===== src/rtl/bram32k_wr_arb_pkg.sv =====
// Shared constants for the 32k activation BRAM write-port arbiter.
package bram32k_wr_arb_pkg;

  // Arbiter states. The owner states are one-hot so they double as the
  // external owner bus (01 = requester 0, 10 = requester 1, 00 = idle).
  localparam logic [1:0] ArbIdle = 2'b00;
  localparam logic [1:0] ArbOwn0 = 2'b01;
  localparam logic [1:0] ArbOwn1 = 2'b10;

  // Default burst cap and mid-burst stall tolerance.
  localparam int BurstMaxDef = 8;
  localparam int HoldMaxDef  = 4;

endpackage


===== src/rtl/wr_arb_burst_ctr.sv =====
// Burst beat counter and owner-stall counter for the write arbiter.
// Flags the end of the current grant: last beat, beat cap, or stall timeout.
module wr_arb_burst_ctr
  import bram32k_wr_arb_pkg::*;
#(
  parameter int BURST_MAX = BurstMaxDef,
  parameter int HOLD_MAX  = HoldMaxDef
) (
  input  logic clk,
  input  logic rst,
  input  logic xfer,         // beat accepted this cycle
  input  logic last,         // accepted beat is flagged last
  input  logic owned,        // arbiter is in an owner state
  input  logic owner_valid,  // current owner offers a beat
  output logic burst_end,
  output logic hold_expire
);

  localparam int BW = (BURST_MAX > 1) ? $clog2(BURST_MAX) : 1;
  localparam int HW = (HOLD_MAX > 1) ? $clog2(HOLD_MAX) : 1;

  logic [BW-1:0] burst_cnt_q, burst_cnt_d;
  logic [HW-1:0] hold_cnt_q, hold_cnt_d;
  logic          cap_hit;

  // Next-count logic; both counters clear whenever a grant ends.
  always_comb begin
    burst_cnt_d = burst_cnt_q;
    hold_cnt_d  = hold_cnt_q;
    cap_hit     = xfer && (burst_cnt_q == BW'(BURST_MAX - 1));
    hold_expire = owned && !owner_valid && (hold_cnt_q == HW'(HOLD_MAX - 1));
    // last and cap in the same beat still form one burst end
    burst_end   = (xfer && (last || cap_hit)) || hold_expire;
    if (burst_end) begin
      burst_cnt_d = '0;
      hold_cnt_d  = '0;
    end else begin
      if (xfer) burst_cnt_d = burst_cnt_q + BW'(1);
      if (!owned || owner_valid) hold_cnt_d = '0;
      else                       hold_cnt_d = hold_cnt_q + HW'(1);
    end
  end

  // Counter registers.
  always_ff @(posedge clk) begin
    if (rst) begin
      burst_cnt_q <= '0;
      hold_cnt_q  <= '0;
    end else begin
      burst_cnt_q <= burst_cnt_d;
      hold_cnt_q  <= hold_cnt_d;
    end
  end

endmodule


===== src/rtl/bram32k_wr_arb.sv =====
// Write-port arbiter for the 32k activation BRAM pair. Grants whole bursts
// round-robin between the conv writeback packer (s0) and the layer-5
// channel-buffer drain (s1); every BRAM-facing signal is registered.
module bram32k_wr_arb
  import bram32k_wr_arb_pkg::*;
#(
  parameter int AW        = 12,
  parameter int DW        = 64,
  parameter int BURST_MAX = BurstMaxDef,
  parameter int HOLD_MAX  = HoldMaxDef
) (
  input  logic          clk,
  input  logic          rst,
  input  logic          s0_valid,
  output logic          s0_ready,
  input  logic          s0_last,
  input  logic [AW-1:0] s0_addr1,
  input  logic [AW-1:0] s0_addr2,
  input  logic [DW-1:0] s0_din1,
  input  logic [DW-1:0] s0_din2,
  input  logic          s1_valid,
  output logic          s1_ready,
  input  logic          s1_last,
  input  logic [AW-1:0] s1_addr1,
  input  logic [AW-1:0] s1_addr2,
  input  logic [DW-1:0] s1_din1,
  input  logic [DW-1:0] s1_din2,
  output logic          we_BRAM32k,
  output logic [AW-1:0] addr_BRAM32k_1,
  output logic [AW-1:0] addr_BRAM32k_2,
  output logic [DW-1:0] din_BRAM32k_1,
  output logic [DW-1:0] din_BRAM32k_2,
  output logic [1:0]    owner,
  output logic          collision_err,
  output logic [15:0]   beats0,
  output logic [15:0]   beats1
);

  logic [1:0]    state_q, state_d;
  logic          rr_q, rr_d;
  logic          we_q, we_d;
  logic [AW-1:0] addr1_q, addr1_d, addr2_q, addr2_d;
  logic [DW-1:0] din1_q, din1_d, din2_q, din2_d;
  logic          coll_q, coll_d;
  logic [15:0]   beats0_q, beats0_d, beats1_q, beats1_d;

  logic          xfer0, xfer1, xfer, sel1, win_last, owned, owner_valid;
  logic          burst_end, hold_expire;
  logic [AW-1:0] win_addr1, win_addr2;
  logic [DW-1:0] win_din1, win_din2;

  // Ready generation: owner states lock the grant, idle arbitrates
  // combinationally so a new burst starts with no bubble.
  always_comb begin
    s0_ready = 1'b0;
    s1_ready = 1'b0;
    if (!rst) begin
      case (state_q)
        ArbOwn0: s0_ready = 1'b1;
        ArbOwn1: s1_ready = 1'b1;
        default: begin
          if (s0_valid && (!s1_valid || !rr_q)) s0_ready = 1'b1;
          else if (s1_valid)                    s1_ready = 1'b1;
        end
      endcase
    end
  end

  assign xfer0       = s0_valid && s0_ready;
  assign xfer1       = s1_valid && s1_ready;
  assign xfer        = xfer0 || xfer1;
  assign sel1        = s1_ready;
  assign win_last    = sel1 ? s1_last  : s0_last;
  assign win_addr1   = sel1 ? s1_addr1 : s0_addr1;
  assign win_addr2   = sel1 ? s1_addr2 : s0_addr2;
  assign win_din1    = sel1 ? s1_din1  : s0_din1;
  assign win_din2    = sel1 ? s1_din2  : s0_din2;
  assign owned       = (state_q != ArbIdle);
  assign owner_valid = (state_q == ArbOwn1) ? s1_valid : s0_valid;

  wr_arb_burst_ctr #(
    .BURST_MAX (BURST_MAX),
    .HOLD_MAX  (HOLD_MAX)
  ) u_burst_ctr (
    .clk         (clk),
    .rst         (rst),
    .xfer        (xfer),
    .last        (win_last),
    .owned       (owned),
    .owner_valid (owner_valid),
    .burst_end   (burst_end),
    .hold_expire (hold_expire)
  );

  // Grant state and round-robin pointer; a burst end hands priority
  // to the side that did not just own the port.
  always_comb begin
    state_d = state_q;
    rr_d    = rr_q;
    if (burst_end) begin
      state_d = ArbIdle;
      rr_d    = !sel1;
    end else if (xfer) begin
      state_d = sel1 ? ArbOwn1 : ArbOwn0;
    end
  end

  // BRAM-side payload, sticky collision flag and per-requester stats.
  always_comb begin
    we_d     = xfer;
    addr1_d  = xfer ? win_addr1 : addr1_q;
    addr2_d  = xfer ? win_addr2 : addr2_q;
    din1_d   = xfer ? win_din1  : din1_q;
    din2_d   = xfer ? win_din2  : din2_q;
    coll_d   = coll_q || (xfer && (win_addr1 == win_addr2));
    beats0_d = beats0_q + 16'(xfer0);
    beats1_d = beats1_q + 16'(xfer1);
  end

  // All arbiter and BRAM-facing registers.
  always_ff @(posedge clk) begin
    if (rst) begin
      state_q  <= ArbIdle;
      rr_q     <= 1'b0;
      we_q     <= 1'b0;
      addr1_q  <= '0;
      addr2_q  <= '0;
      din1_q   <= '0;
      din2_q   <= '0;
      coll_q   <= 1'b0;
      beats0_q <= '0;
      beats1_q <= '0;
    end else begin
      state_q  <= state_d;
      rr_q     <= rr_d;
      we_q     <= we_d;
      addr1_q  <= addr1_d;
      addr2_q  <= addr2_d;
      din1_q   <= din1_d;
      din2_q   <= din2_d;
      coll_q   <= coll_d;
      beats0_q <= beats0_d;
      beats1_q <= beats1_d;
    end
  end

  assign we_BRAM32k     = we_q;
  assign addr_BRAM32k_1 = addr1_q;
  assign addr_BRAM32k_2 = addr2_q;
  assign din_BRAM32k_1  = din1_q;
  assign din_BRAM32k_2  = din2_q;
  assign owner          = state_q;
  assign collision_err  = coll_q;
  assign beats0         = beats0_q;
  assign beats1         = beats1_q;

endmodule


===== config.mk =====
export PLATFORM = ihp-sg13g2
export DESIGN_NAME = bram32k_wr_arb
export DESIGN_NICKNAME = d
export VERILOG_FILES = /design/src/rtl/bram32k_wr_arb_pkg.sv /design/src/rtl/wr_arb_burst_ctr.sv /design/src/rtl/bram32k_wr_arb.sv
export SDC_FILE = /design/constraint.sdc
export NUM_CORES = 1
export LEC_CHECK = 0
export BUFFER_PORTS_ARGS = -buffer_cell sg13g2_buf_2
export CELL_PAD_IN_SITES_DETAIL_PLACEMENT = 0
export CELL_PAD_IN_SITES_GLOBAL_PLACEMENT = 1
export CORE_MARGIN = 25
export CORE_UTILIZATION = 37
export DETAILED_ROUTE_END_ITERATION = 16
export PLACE_DENSITY = 0.92
export SLEW_MARGIN = 30
export SYNTH_ARGS = -nofsm -noshare
export SYNTH_HDL_FRONTEND = slang
export SYNTH_HIERARCHICAL = 1
export SYNTH_SLANG_ARGS = --single-unit

===== constraint.sdc =====
create_clock -name clk -period 2 [get_ports clk]
set_clock_uncertainty 0.1 [all_clocks]
set_input_delay 0.1 -clock clk [delete_from_list [all_inputs] [get_ports clk]]
set_output_delay 0.1 -clock clk [all_outputs]
set_load 0.01 [all_outputs]

# [Word-level counts from Yosys, hierarchy flattened]
# Index checks and enable logic that the tools add are counted.
[totals] elab_cells=57 regBits=194 in_bits=310
[classes] n_eq_ne=5 n_mux=14 n_reduce_logical=22 n_addsub=4
[op_table] operator="$mux 64" count=2
[op_table] operator="$add 16x1->16" count=2
[op_table] operator="$mux 12" count=2
[op_table] operator="$eq 12x12->1" count=1
[op_table] operator="$logic_and 1x1->1" count=8
[op_table] operator="$mux 1" count=7
[op_table] operator="$logic_or 1x1->1" count=6
[op_table] operator="$logic_not 1->1" count=5
[op_table] operator="$eq 2x2->1 const B" count=2
[op_table] operator="$pmux 1 s2" count=2
[op_table] operator="$add 3x1->3 const B" count=1
[op_table] operator="$eq 3x3->1 const B" count=1
[op_table] operator="$reduce_or 3->1" count=1
[op_table] operator="$add 2x1->2 const B" count=1
[op_table] operator="$eq 2x1->1 const B" count=1
[op_table] operator="$mux 2" count=1
[op_table] operator="$reduce_bool 2->1" count=1
[op_table] operator="$reduce_or 2->1" count=1

# [Logic depth before layout (Yosys ltp)]
# Gate-level depths: netlist of the first run.
[depth] word_depth=13 ltp_mapped=12

# [By module]
# The synthesis of the first run kept the hierarchy.
[by_module_without_submodules] mod="bram32k_wr_arb" seq_area_each_um2=9258.9 cells_each=974 area_per_inst_um2=16760.2 n_inst=1
[by_module_without_submodules] mod="wr_arb_burst_ctr" seq_area_each_um2=244.9 cells_each=26 area_per_inst_um2=451.8 n_inst=1

# [Worst setup path before layout of the first run]
# OpenSTA, ideal clock, no wires.
[synth_path] kind="flip-flop to flip-flop" startpoint="reg state_q[0] (netlist: owner[0])" endpoint="reg rr_q" arrival_ps=1398 setup_time_ps=126 required_ps=1774 n_path_buf=3 slack_ps=375 synth_period_minus_slack_ps=1625 stages_incl_launch_ff=13 cell_sequence="dfrbpq_1 > nand2b_2 > buf_8 > o21ai_1 > or2_1 > buf_2 > inv_1 > buf_1 > nand3_1 > nor2_1 > or3_1 > nand3_1 > a21oi_1"
[synth_between] elab_chain_cells=9
[synth_lines] item="start, declared" line="bram32k_wr_arb.sv:39" text="logic [1:0] state_q, state_d;"
[synth_lines] item="start signal, assigned" line="bram32k_wr_arb.sv:123" text="state_q <= ArbIdle;"
[synth_lines] item="start signal, assigned" line="bram32k_wr_arb.sv:134" text="state_q <= state_d;"
[synth_lines] item="$eq 2x2->1 / $eq 2x1->1 (equally long branches)" line="bram32k_wr_arb.sv:58" text="case (state_q)"
[synth_lines] item="$pmux 1 s2" line="bram32k_wr_arb.sv:58"
[synth_lines] item="$mux 1" line="bram32k_wr_arb.sv:57" text="if (!rst) begin"
[synth_lines] item="$logic_and 1x1->1, on equally long branches" line="bram32k_wr_arb.sv:69, bram32k_wr_arb.sv:70"
[synth_lines] item="$logic_or 1x1->1 *" line="bram32k_wr_arb.sv:71" text="assign xfer = xfer0 || xfer1;"
[synth_lines] item="named net we_d" line="bram32k_wr_arb.sv:41" text="logic we_q, we_d;"
[synth_lines] item="$logic_and 1x1->1" line="wr_arb_burst_ctr.sv:30" text="cap_hit = xfer && (burst_cnt_q == BW'(BURST_MAX - 1));"
[synth_lines] item="$logic_or 1x1->1" line="wr_arb_burst_ctr.sv:33" text="burst_end = (xfer && (last || cap_hit)) || hold_expire;"
[synth_lines] item="$logic_and 1x1->1 *" line="wr_arb_burst_ctr.sv:33"
[synth_lines] item="$logic_or 1x1->1 *" line="wr_arb_burst_ctr.sv:33"
[synth_lines] item="named net burst_end" line="bram32k_wr_arb.sv:48" text="logic burst_end, hold_expire;"
[synth_lines] item="end signal, assigned" line="bram32k_wr_arb.sv:135" text="rr_q <= rr_d;"
[synth_lines] item="end, declared" line="bram32k_wr_arb.sv:40" text="logic rr_q, rr_d;"
# Mark *: on every way through the listed nets, which the timed path passes. The rest lies on a longest branch.
# A chain may end at the register's enable or synchronous reset.

# [Worst setup path after layout of the first run]
[layout_path] startpoint="reg state_q[1] (netlist: owner[1])" endpoint="reg din2_q[26] (netlist: din_BRAM32k_2[26])"
[layout_between] elab_chain_cells=5
[layout_lines] item="$eq 2x2->1 / $eq 2x1->1 (equally long branches)" line="bram32k_wr_arb.sv:58"
[layout_lines] item="$pmux 1 s2" line="bram32k_wr_arb.sv:58"
[layout_lines] item="$mux 1" line="bram32k_wr_arb.sv:57"
[layout_lines] item="$logic_and 1x1->1, on equally long branches" line="bram32k_wr_arb.sv:69, bram32k_wr_arb.sv:70"
[layout_lines] item="$logic_or 1x1->1" line="bram32k_wr_arb.sv:71"
[layout_lines] item="end signal, assigned" line="bram32k_wr_arb.sv:140" text="din2_q <= din2_d;"
[layout_lines] item="end, declared" line="bram32k_wr_arb.sv:43" text="logic [DW-1:0] din1_q, din1_d, din2_q, din2_d;"
# Several ways; a longest one is shown, not always the timed one.

==> results of run 1 <==
[power breakdown]
part / internal (mW) / switching, mW / total, mW
clock network: 2.38 / 1.27 / 3.64
registers: 5.54 / 0.0947 / 5.63
logic: 0.876 / 0.722 / 1.60
total: 8.79 / 2.08 / 10.9
[per-stage QoR]
stage                     power (mW)  std cells  util [%]  hold slack (ns)  cell area (µm²)
after floorplan                6.164       1192         -           0.1058            18610
after global placement         6.708       1729     51.23           0.1710            23320
after detailed placement       6.730       1729     51.23           0.1753            23320
after CTS                      10.78       2093     65.79        0.0007548            29950
after global routing           11.18       2093     65.86          0.02530            29980
final                          10.88       2093     65.86          0.03372            29980
[worst max-delay path, cell delays in order (launching register included)]
cell and delay [ns]:
dfrbpq_1 0.22, nand2b_1 0.14, a21oi_1 0.10, or2_2 0.15, buf_2 0.14, buf_1 0.17
buf_2 0.18, a22oi_1 0.12, a21oi_1 0.11, dlygate4sd3_1 0.40
[registers in the layout, indices dropped and copies added (netlist names)]
name and cells:
we_BRAM32k 1, din_BRAM32k_1 64, beats1 16, u_burst_ctr/hold_cnt_q 2, beats0 16, rr_q 1
din_BRAM32k_2 64, collision_err 1, u_burst_ctr/burst_cnt_q 3, owner 2, addr_BRAM32k_1 12, addr_BRAM32k_2 12
[cell type report]
class / count / area [µm²]
multi-input cells: 665 / 6630
fillers: 2039 / 15540
repair buffers: 934 / 10620
clock inverters: 2 / 10.89
clock buffers: 49 / 1504
tie cells: 194 / 1408
flip-flops and latches: 194 / 9504
inverters: 55 / 301.2
[Yosys cell counts, drive strengths merged]
cell type / number / share of area [%]
a21o: 1 / 0.074
a21oi: 168 / 8.9
a22oi: 128 / 8.1
and2: 11 / 0.58
and3: 3 / 0.22
and4: 3 / 0.25
buf: 84 / 4.5
dfrbpq: 194 / 55
inv: 55 / 1.7
mux2: 28 / 3.0
nand2: 141 / 5.9
nand2b: 4 / 0.27
nand3: 13 / 0.69
nand3b: 1 / 0.074
nand4: 20 / 1.3
nor2: 31 / 1.3
nor2b: 6 / 0.36
nor3: 3 / 0.20
nor4: 7 / 0.44
o21ai: 36 / 1.9
or2: 2 / 0.12
or3: 9 / 0.66
or4: 1 / 0.084
tiehi: 2 / 0.084
xnor2: 17 / 1.4
xor2: 32 / 2.7
[layer usage]
metal | wire length [µm] | vias up
Metal4 | 6594 | 10
Metal1 | - | 5654
Metal3 | 28960 | 774
Metal5 | 48 | -
Metal2 | 35460 | 5831
[logic make-up (layout without fill, tap and decap cells)]
kind of cell | count (synthesis) | after routing | share of synthesized area [%]
AOI/OAI and AO/OA | 333 | 333 | 18.89
and+or+nand+nor | 255 | 255 | 12.47
DFF | 194 | 194 | 55.22
buffers and inverters | 139 | 1040 | 6.251
xor gates and xnor gates | 49 | 49 | 4.132
muxes | 28 | 28 | 2.952
other | 2 | 194 | 0.08433
[repair_timing]
item	in CTS	in global routing
setup endpoints to repair	0	64
hold endpoints to repair	159	0
gates resized for setup	0	19
setup buffers	0	1
hold buffers	313	0
[worst max path at each step]
stage | cells past startpoint | to | slack (ns) | from
finish | 9 | din_BRAM32k_2[26] | 0.06 | owner[1]
floorplan | 12 | rr_q | 0.38 | owner[0]
global placement | 9 | din_BRAM32k_2[33] | 0.37 | owner[0]
CTS | 10 | din_BRAM32k_1[9] | 0.01 | owner[0]
global route | 9 | din_BRAM32k_2[39] | -0.004 | owner[1]
detailed placement | 9 | din_BRAM32k_2[51] | 0.28 | owner[0]
==> key figures, run 1 <==
Place
  • Routability cong.: 0.6334
  • Port-buffer cells: 499
  • Final HPWL DP: 47820 µm
  • Pre-CTS setup slack: 0.2845 ns

Setup path
  • WP data required: 2.15 ns
  • Reg2reg end: din_BRAM32k_2[26]
  • Arr. time, crit path: 2.09 ns
  • Critical path endpoint category: flip-flop
  • Depth of the most critical reg-to-reg path: 9
  • R2r startpoint: owner[1]
  • Kind of critical path: reg2reg
  • Worst-path fanout max: 8
  • CP startpoint kind: flip-flop
  • Flop-to-flop setup slack: 0.06 ns

Floorplan
  • Die W: 265.7 µm
  • Die area: 70600 µm²
  • Tap cell count: 0
  • Chip height: 265.7 µm
  • CORE AREA: 45520 µm²
  • Site row count: 56
  • Initial Utilization: 37.82%
  • Ports: 500

Clock tree
  • Clock latency on the worst-skew pair: 0.37 ns
  • TritonCTS buffer count: 49
  • H-tree depth: 5
  • Total clock sinks: 194
  • Root Buffer: buf_8
  • Clk buf depth: 3
  • CTS tree: done
  • CTS clk-pin slew, worst paths: 0.03 ns

Layout
  • ANT cells: 0
  • Share of layout cells above drive strength 1: 27.85%
  • Commonest non-fill, non-tap cell in the layout: buf_2
  • Fin nets: 2403
  • Most frequent cells in the layout: 518 x buf_2, 312 x dlygate4sd3_1, 194 x dfrbpq_1, 194 x tiehi, 168 x a21oi_1
  • Layout area overhead: 74.12%

GRT
  • First-pass GRT wire length: 100000 µm
  • Global routing usage on Metal4: 2.618%
  • Largest net degree at the start of global routing: 17
  • GR Util Metal2: 32.15%
  • Grt Metal3 use: 18.13%
  • Remaining Overflow, GRT: 0
  • GR peak layer: Metal2
  • Total track usage: 12.78%
  • Number of antenna violations at the first check in global routing: 0
  • Vias in the first global route: 12.05k

Synthesis
  • Post-synthesis register bit count: 194
  • Synthesis warning total: 4
  • Seq/Total Area, Yosys: 55.22%
  • Netlist cell types: 34
  • Cell count after synthesis: 1000
  • Syn Area/Cell: 17.22 µm²
  • Synthesized cell area: 17220 µm²

Pwr
  • Pwr dens: 362.8 nW/µm²
  • Worst IR Drop VDD: 10190 µV
  • Static leakage: 1272 nW

Timing
  • Slew HR: 85.13%
  • Final hold viol count: 0
  • Setup TNS: 0 ns
  • Setup violators final: 0
  • Worst Max-Slew Pin Slew: 0.3729 ns
  • Max Slew Vio Count: 0
  • Fin crit period: 1.938 ns
  • Pins over their fanout limit: 1
  • FMAX: 516.0 MHz
  • Post-route clock period utilization: 96.90%
  • Setup ws final: 0.06193 ns

Routing
  • Iteration count of the initial detailed-routing pass: 5
  • Drt drc: 0
  • Vias: 12.27k
  • Detailed Route WL: 71060 µm
  • Starting DRC count in detailed routing: 1147
  • Vias per Instance: 5.862
  • Antenna-violating nets left: 0
  • Routed len/inst: 33.95 µm

Worst hold path
  • Hold Path Depth: 6
  • Hold Crit Start: s1_addr2[6]
  • Hold Path Class: in2reg
  • Worst Hold Endpoint: collision_err

Status
  • Failing checks: fanout limit
  • Outcome: finished with violations

Run
  • Max-cap viol count: 0
Note: power is estimated with default switching activity, not from simulation.
==> inputs of run 2 (changes only) <==
--- a/config.mk
+++ b/config.mk
@@ -6,7 +6,7 @@
 export NUM_CORES = 1
 export LEC_CHECK = 0
 export BUFFER_PORTS_ARGS = -buffer_cell sg13g2_buf_2
-export CELL_PAD_IN_SITES_DETAIL_PLACEMENT = 0
+export CELL_PAD_IN_SITES_DETAIL_PLACEMENT = 1
 export CELL_PAD_IN_SITES_GLOBAL_PLACEMENT = 1
 export CORE_MARGIN = 25
 export CORE_UTILIZATION = 37
==> run 2 against run 1 <==
  * The flow still finishes with violations (fanout limit)
  * Sequential share of layout area barely moved
  * Fmax rose by 3.1%
  * Critical path type unchanged
  * Total power rose by 2.6%
  * Via count rose by 8.8%
  * First-iteration DRC count rose by 22%
  * Utilization barely moved
  * Critical endpoint is now addr_BRAM32k_2[9]
  * Hold slack improved by 0.057 ns
  * Register-to-register slack improved by 0.06 ns
==> key figures, run 2 (synthesis results as in run 1) <==
Status
  • Outcome: finished with violations
  • Failing checks: fanout limit

Clock tree
  • Total clock sinks: 194 (unchanged)
  • Clk buf depth: 3 (unchanged)
  • CTS clk-pin slew, worst paths: 0.03 ns (about the same)
  • Root Buffer: buf_8
  • Clock latency on the worst-skew pair: 0.37 ns (about the same)
  • CTS tree: done
  • H-tree depth: 5 (unchanged)
  • TritonCTS buffer count: 49 (unchanged)

Routing
  • Starting DRC count in detailed routing: 1403 (+22%)
  • Antenna-violating nets left: 0 (unchanged)
  • Routed len/inst: 43.97 µm (+30%)
  • Iteration count of the initial detailed-routing pass: 4 (-1)
  • Vias: 13.35k (+8.8%)
  • Vias per Instance: 6.376 (+8.8%)
  • Detailed Route WL: 92020 µm (+30%)
  • Drt drc: 0 (unchanged)

Timing
  • Setup violators final: 0 (unchanged)
  • Post-route clock period utilization: 93.98% (-2.9 points)
  • Max Slew Vio Count: 0 (unchanged)
  • FMAX: 532.0 MHz (+3.1%)
  • Hold_ws: 0.09036 ns (+0.05664 ns)
  • Fin crit period: 1.880 ns (-0.05846 ns)
  • Final hold viol count: 0 (unchanged)
  • Worst Max-Slew Pin Slew: 0.3843 ns (+0.01136 ns)
  • Slew HR: 84.67% (-0.45 points)
  • Setup ws final: 0.1204 ns (+0.05846 ns)
  • Pins over their fanout limit: 1 (unchanged)

GRT
  • Remaining Overflow, GRT: 0 (unchanged)
  • First-pass GRT wire length: 125300 µm (+25%)
  • GR peak layer: Metal2
  • Global routing usage on Metal4: 4.318% (+1.7 points)
  • Total track usage: 16.61% (+3.8 points)
  • Number of antenna violations at the first check in global routing: 2 (+2)
  • Largest net degree at the start of global routing: 17 (unchanged)
  • Grt Metal3 use: 22.11% (+4.0 points)
  • GR Util Metal2: 42.69% (+11 points)
  • Vias in the first global route: 13.08k (+8.6%)

Layout
  • Fin nets: 2402 (-0.042%)
  • Fillers: 3003 (+47%)
  • Most frequent cells in the layout: 510 x buf_2, 311 x dlygate4sd3_1, 194 x dfrbpq_1, 194 x tiehi, 167 x a21oi_1
  • Share of layout cells above drive strength 1: 27.58% (-0.27 points)
  • Final Util: 65.82% (about the same)
  • Commonest non-fill, non-tap cell in the layout: buf_2
  • Post-Layout Inst Area: 29960 µm² (about the same)
  • Layout area overhead: 74.02% (about the same)

Setup path
  • Worst-path fanout max: 7 (-1)
  • Critical path endpoint category: flip-flop
  • R2r startpoint: owner[1]
  • Arr. time, crit path: 2.02 ns (-0.07 ns)
  • WP data required: 2.14 ns (about the same)
  • CP startpoint kind: flip-flop
  • Flop-to-flop setup slack: 0.12 ns (+0.06 ns)
  • Depth of the most critical reg-to-reg path: 7 (-2)
  • Reg2reg end: addr_BRAM32k_2[9]
  • Kind of critical path: reg2reg

Floorplan
  • Initial Utilization: 37.82% (unchanged)
  • Die W: 265.7 µm (unchanged)
  • Site row count: 56 (unchanged)
  • Tap cell count: 0 (unchanged)
  • Chip height: 265.7 µm (unchanged)
  • Die area: 70600 µm² (unchanged)
  • CORE AREA: 45520 µm² (unchanged)
  • Ports: 500 (unchanged)

Worst hold path
  • Hold Path Depth: 6 (unchanged)
  • Hold Crit Start: s1_addr2[9]
  • Worst Hold Endpoint: collision_err
  • Hold Path Class: in2reg

Pwr
  • Static leakage: 976.7 nW (-23%)
  • Pwr dens: 372.4 nW/µm² (+2.7%)
  • Worst IR Drop VDD: 7523 µV (-26%)
  • Total power draw: 11.16 mW (+2.6%)

Place
  • Final HPWL DP: 52790 µm (+10%)
  • Port-buffer cells: 499 (unchanged)
  • Cell Area, Placed: 23320 µm² (unchanged)
  • Routability cong.: 0.6334 (unchanged)
  • Pre-CTS setup slack: 0.2244 ns (-0.06008 ns)

Run
  • Max-cap viol count: 0 (unchanged)
run 2: cell count changes in the layout (fill, tap and decap cells not counted), sizes merged:
cell         delta
dlygate4sd3     -1
antennanp       +1
run 2: what timing repair did:
action                     4_1_cts  5_1_grt
resized for setup                0       13
hold buffers                   311        0
hold endpoints to repair       158        0
setup endpoints to repair        0       66
setup buffers                    0        1
run 2: area by class of cell:
type                       instances  area [µm²]  share of cell area, %
clock buffer                      49        1504                  5.020
inverter                          55       301.2                  1.005
tie                              194        1408                  4.699
multi-input combinational        665        6639                  22.16
timing repair buffer             933       10590                  35.34
clock inverter                     2       10.89                0.03633
sequential                       194        9504                  31.72
antenna                            1       5.443                0.01817
run 2: where the power goes:
| part | internal (mW) | switching, mW |
|---|---|---|
| logic | 0.857 | 0.846 |
| clock network | 2.38 | 1.42 |
| registers | 5.54 | 0.118 |
run 2: metrics by stage:
step / TNS, ns / instances
after floorplan: 0 / 1192
after global placement: 0 / 1729
after detailed placement: 0 / 1729
after CTS: 0 / 2091
after global routing: -0.02702 / 2093
final: 0 / 2093
run 2: worst max path at each step:
stage,start,endpoint,slack (ns),cells past startpoint
floorplan,owner[0],rr_q,0.38,12
global placement,owner[0],din_BRAM32k_2[33],0.37,9
detailed placement,owner[0],din_BRAM32k_2[42],0.22,9
CTS,owner[0],din_BRAM32k_2[52],0.02,10
global route,owner[0],din_BRAM32k_1[45],-0.02,9
finish,owner[1],addr_BRAM32k_2[9],0.12,7
run 2: worst max-delay path, stage by stage, from the launching register on:
cell and delay [ns]:
dfrbpq_1 0.25, nand2b_1 0.13, nand3b_1 0.18, nand2_2 0.16, buf_1 0.18, mux2_1 0.25
dlygate4sd3_1 0.41, a21oi_1 0.08
run 2: layer usage:
layer	routed length (µm)	part of all wire, %
Metal2	46730	51
Metal3	35410	38
Metal4	9807	11
Metal5	81	0.088
==> inputs of run 3 (changes only) <==
--- a/config.mk
+++ b/config.mk
@@ -8,7 +8,6 @@
 export BUFFER_PORTS_ARGS = -buffer_cell sg13g2_buf_2
 export CELL_PAD_IN_SITES_DETAIL_PLACEMENT = 1
 export CELL_PAD_IN_SITES_GLOBAL_PLACEMENT = 1
-export CORE_MARGIN = 25
 export CORE_UTILIZATION = 37
 export DETAILED_ROUTE_END_ITERATION = 16
 export PLACE_DENSITY = 0.92
==> constraint.sdc (replaced) <==
create_clock -name clk -period 2 [get_ports clk]
set_clock_uncertainty 0.1 [all_clocks]
set_input_delay 0.6 -clock clk [delete_from_list [all_inputs] [get_ports clk]]
set_output_delay 0.6 -clock clk [all_outputs]
set_load 0.01 [all_outputs]
==> run 3 against run 2 <==
  * The flow still finishes with violations (fanout limit)
  * Clock power is 4% lower
  * Largest cell class is now registers
  * Critical path depth is 2 lower
  * Combinational power is 34% lower
  * Flip-flop and latch count stayed put
  * Largest power group unchanged
  * Clock-buffer cell count stayed put
  * Cell count is 14% lower
  * Wire length is 36% lower
  * Register-to-register slack better by 0.25 ns
==> key figures, run 3 (synthesis results as in run 1) <==
Worst hold path
  • Worst Hold Endpoint: u_burst_ctr/hold_cnt_q[0]
  • Hold Crit Start: u_burst_ctr/hold_cnt_q[0]
  • Hold Path Depth: 1 (-5)
  • Hold Path Class: reg2reg

Layout
  • Most frequent cells in the layout: 515 x buf_2, 194 x tiehi, 193 x dfrbpq_1
  • ANT cells: 0 (-1)
  • Final Util: 55.03% (-11 points)
  • Post-Layout Inst Area: 25050 µm² (-16%)
  • Fin nets: 2100 (-13%)
  • Share of layout cells above drive strength 1: 32.79% (+5.2 points)
  • Layout area overhead: 45.51%
  • Fillers: 3201 (+6.6%)
  • Commonest non-fill, non-tap cell in the layout: buf_2

Clock tree
  • H-tree depth: 5 (unchanged)
  • Post-CTS Setup Bufs: 0 (unchanged)
  • Root Buffer: buf_8
  • Clk buf depth: 3 (unchanged)
  • CTS tree: done
  • CTS clk-pin slew, worst paths: 0.03 ns (about the same)
  • Clock latency on the worst-skew pair: 0.37 ns (about the same)
  • Total clock sinks: 194 (unchanged)
  • TritonCTS buffer count: 49 (unchanged)

Routing
  • Antenna-violating nets left: 0 (unchanged)
  • Drt drc: 0 (unchanged)
  • Starting DRC count in detailed routing: 597 (-57%)
  • Routed len/inst: 32.96 µm (-25%)
  • Iteration count of the initial detailed-routing pass: 5 (+1)
  • Detailed Route WL: 58990 µm (-36%)
  • Vias per Instance: 5.662 (-11%)
  • Vias: 10.14k (-24%)

Setup path
  • Critical path endpoint category: output port
  • Crit-path cells: buf_2, nor2b_2, nand3b_1, a21oi_2, buf_2
  • Reg2reg end: din_BRAM32k_2[11]
  • CP dominant cell by count: buf_2
  • WP data required: 1.30 ns (-0.84 ns)
  • CP max stage delay: 0.18 ns (-0.23 ns)
  • Arr. time, crit path: 1.23 ns (-0.79 ns)
  • Depth of the most critical reg-to-reg path: 8 (+1)
  • CP startpoint kind: input pin
  • Flop-to-flop setup slack: 0.37 ns (+0.25 ns)
  • Worst-path fanout max: 6 (-1)
  • Kind of critical path: in2out
  • R2r startpoint: owner[1]
  • Slowest-stage cell, CP: nand3b_1

Floorplan
  • Initial Utilization: 37.82% (unchanged)
  • CORE AREA: 45520 µm² (unchanged)
  • Tap cell count: 0 (unchanged)
  • Die area: 62860 µm² (-11%)
  • Site row count: 56 (unchanged)
  • Chip height: 250.7 µm (-5.6%)
  • Die W: 250.7 µm (-5.6%)
  • Ports: 500 (unchanged)

GRT
  • Remaining Overflow, GRT: 0 (unchanged)
  • First-pass GRT wire length: 83700 µm (-33%)
  • Largest net degree at the start of global routing: 17 (unchanged)
  • Number of antenna violations at the first check in global routing: 0 (-2)
  • Vias in the first global route: 10.57k (-19%)
  • Total track usage: 11.86% (-4.7 points)

Timing
  • Setup ws final: 0.07332 ns (-0.04706 ns)
  • RSZ-0062 raised after global routing: false
  • Setup violators final: 0 (unchanged)
  • Fin crit period: 1.927 ns (+0.04706 ns)
  • Pins over their fanout limit: 1 (unchanged)
  • Post-route clock period utilization: 96.33% (+2.4 points)
  • Worst Max-Slew Pin Slew: 0.2894 ns (-0.09490 ns)
  • Slew HR: 88.46% (+3.8 points)
  • Final hold viol count: 0 (unchanged)
  • Setup TNS: 0 ns (unchanged)
  • Max Slew Vio Count: 0 (unchanged)
  • FMAX: 519.0 MHz (-2.4%)

Place
  • Pre-CTS setup slack: 0.02414 ns (-0.2003 ns)
  • Port-buffer cells: 499 (unchanged)
  • Cell Area, Placed: 23520 µm² (+0.84%)
  • Routability cong.: 0.6192 (-2.2%)
  • Final HPWL DP: 48420 µm (-8.3%)

Pwr
  • Static leakage: 1235 nW (+26%)
  • Worst IR Drop VDD: 8699 µV (+16%)
  • Pwr dens: 414.9 nW/µm² (+11%)
  • Total power draw: 10.39 mW (-6.8%)

Status
  • Outcome: finished with violations
  • Failing checks: fanout limit

Run
  • Max-cap viol count: 0 (unchanged)
run 3: changes by cell type in the layout (fill, tap and decap cells not counted), sizes merged:
cell and change:
dlygate4sd3 -311, buf +9, antennanp -1
run 3: worst max path at each step:
stage | from | end | slack (ns) | cells after the start
6_report | s0_valid | s1_ready | 0.07 | 5
5_1_grt | owner[0] | s0_ready | 0.009 | 5
4_1_cts | owner[0] | s0_ready | 0.01 | 5
3_5_place_dp | s0_valid | rr_q | 0.02 | 9
3_3_place_gp | rst | din_BRAM32k_1[4] | 0.10 | 9
2_1_floorplan | rst | rr_q | 0.05 | 12
run 3: metal layers:
| layer | up-vias | GRT usage, % | wire length (µm) | share of wire [%] |
|---|---|---|---|---|
| Metal5 | - | 0 | 25 | 0.042 |
| Metal4 | 2 | 0.3732 | 2319 | 3.9 |
| Metal3 | 259 | 18.27 | 25730 | 44 |
| Metal2 | 4823 | 29.98 | 30920 | 52 |
| Metal1 | 5051 | - | - | - |
run 3: final cells by class:
| cell class | count | area [µm²] | area share [%] |
|---|---|---|---|
| clock inverters | 2 | 10.89 | 0.04346 |
| tie cells | 194 | 1408 | 5.620 |
| clock buffers | 49 | 1504 | 6.004 |
| multi-input cells | 665 | 6639 | 26.50 |
| repair buffers | 631 | 5683 | 22.68 |
| flip-flops and latches | 194 | 9506 | 37.94 |
| inverters | 55 | 301.2 | 1.202 |
run 3: timing repair:
item | in CTS | in global routing
hold buffers | 0 | 0
resized for setup | 1 | 4
endpoints found under the setup margin | 1 | 2
pin swaps | 0 | 1
run 3: per-stage QoR:
step / cells / hold WS [ns]
finish: 1790 / 0.2004
global route: 1790 / 0.2116
CTS: 1790 / 0.1967
detailed placement: 1739 / 0.1887
global placement: 1739 / 0.1843
floorplan: 1192 / 0.1646
run 3: critical path: cells and delay by family:
kind                   cells  cell delay, ns
AND/OR/NAND/NOR            2            0.29
buffers and inverters      2            0.21
AO/OA/AOI/OAI              1            0.13
run 3: report_power, final:
group          internal [mW]  switching (mW)  total (mW)
logic                  0.515           0.616        1.13
registers               5.54          0.0855        5.62
clock network           2.38            1.26        3.64
total                   8.43            1.96        10.4
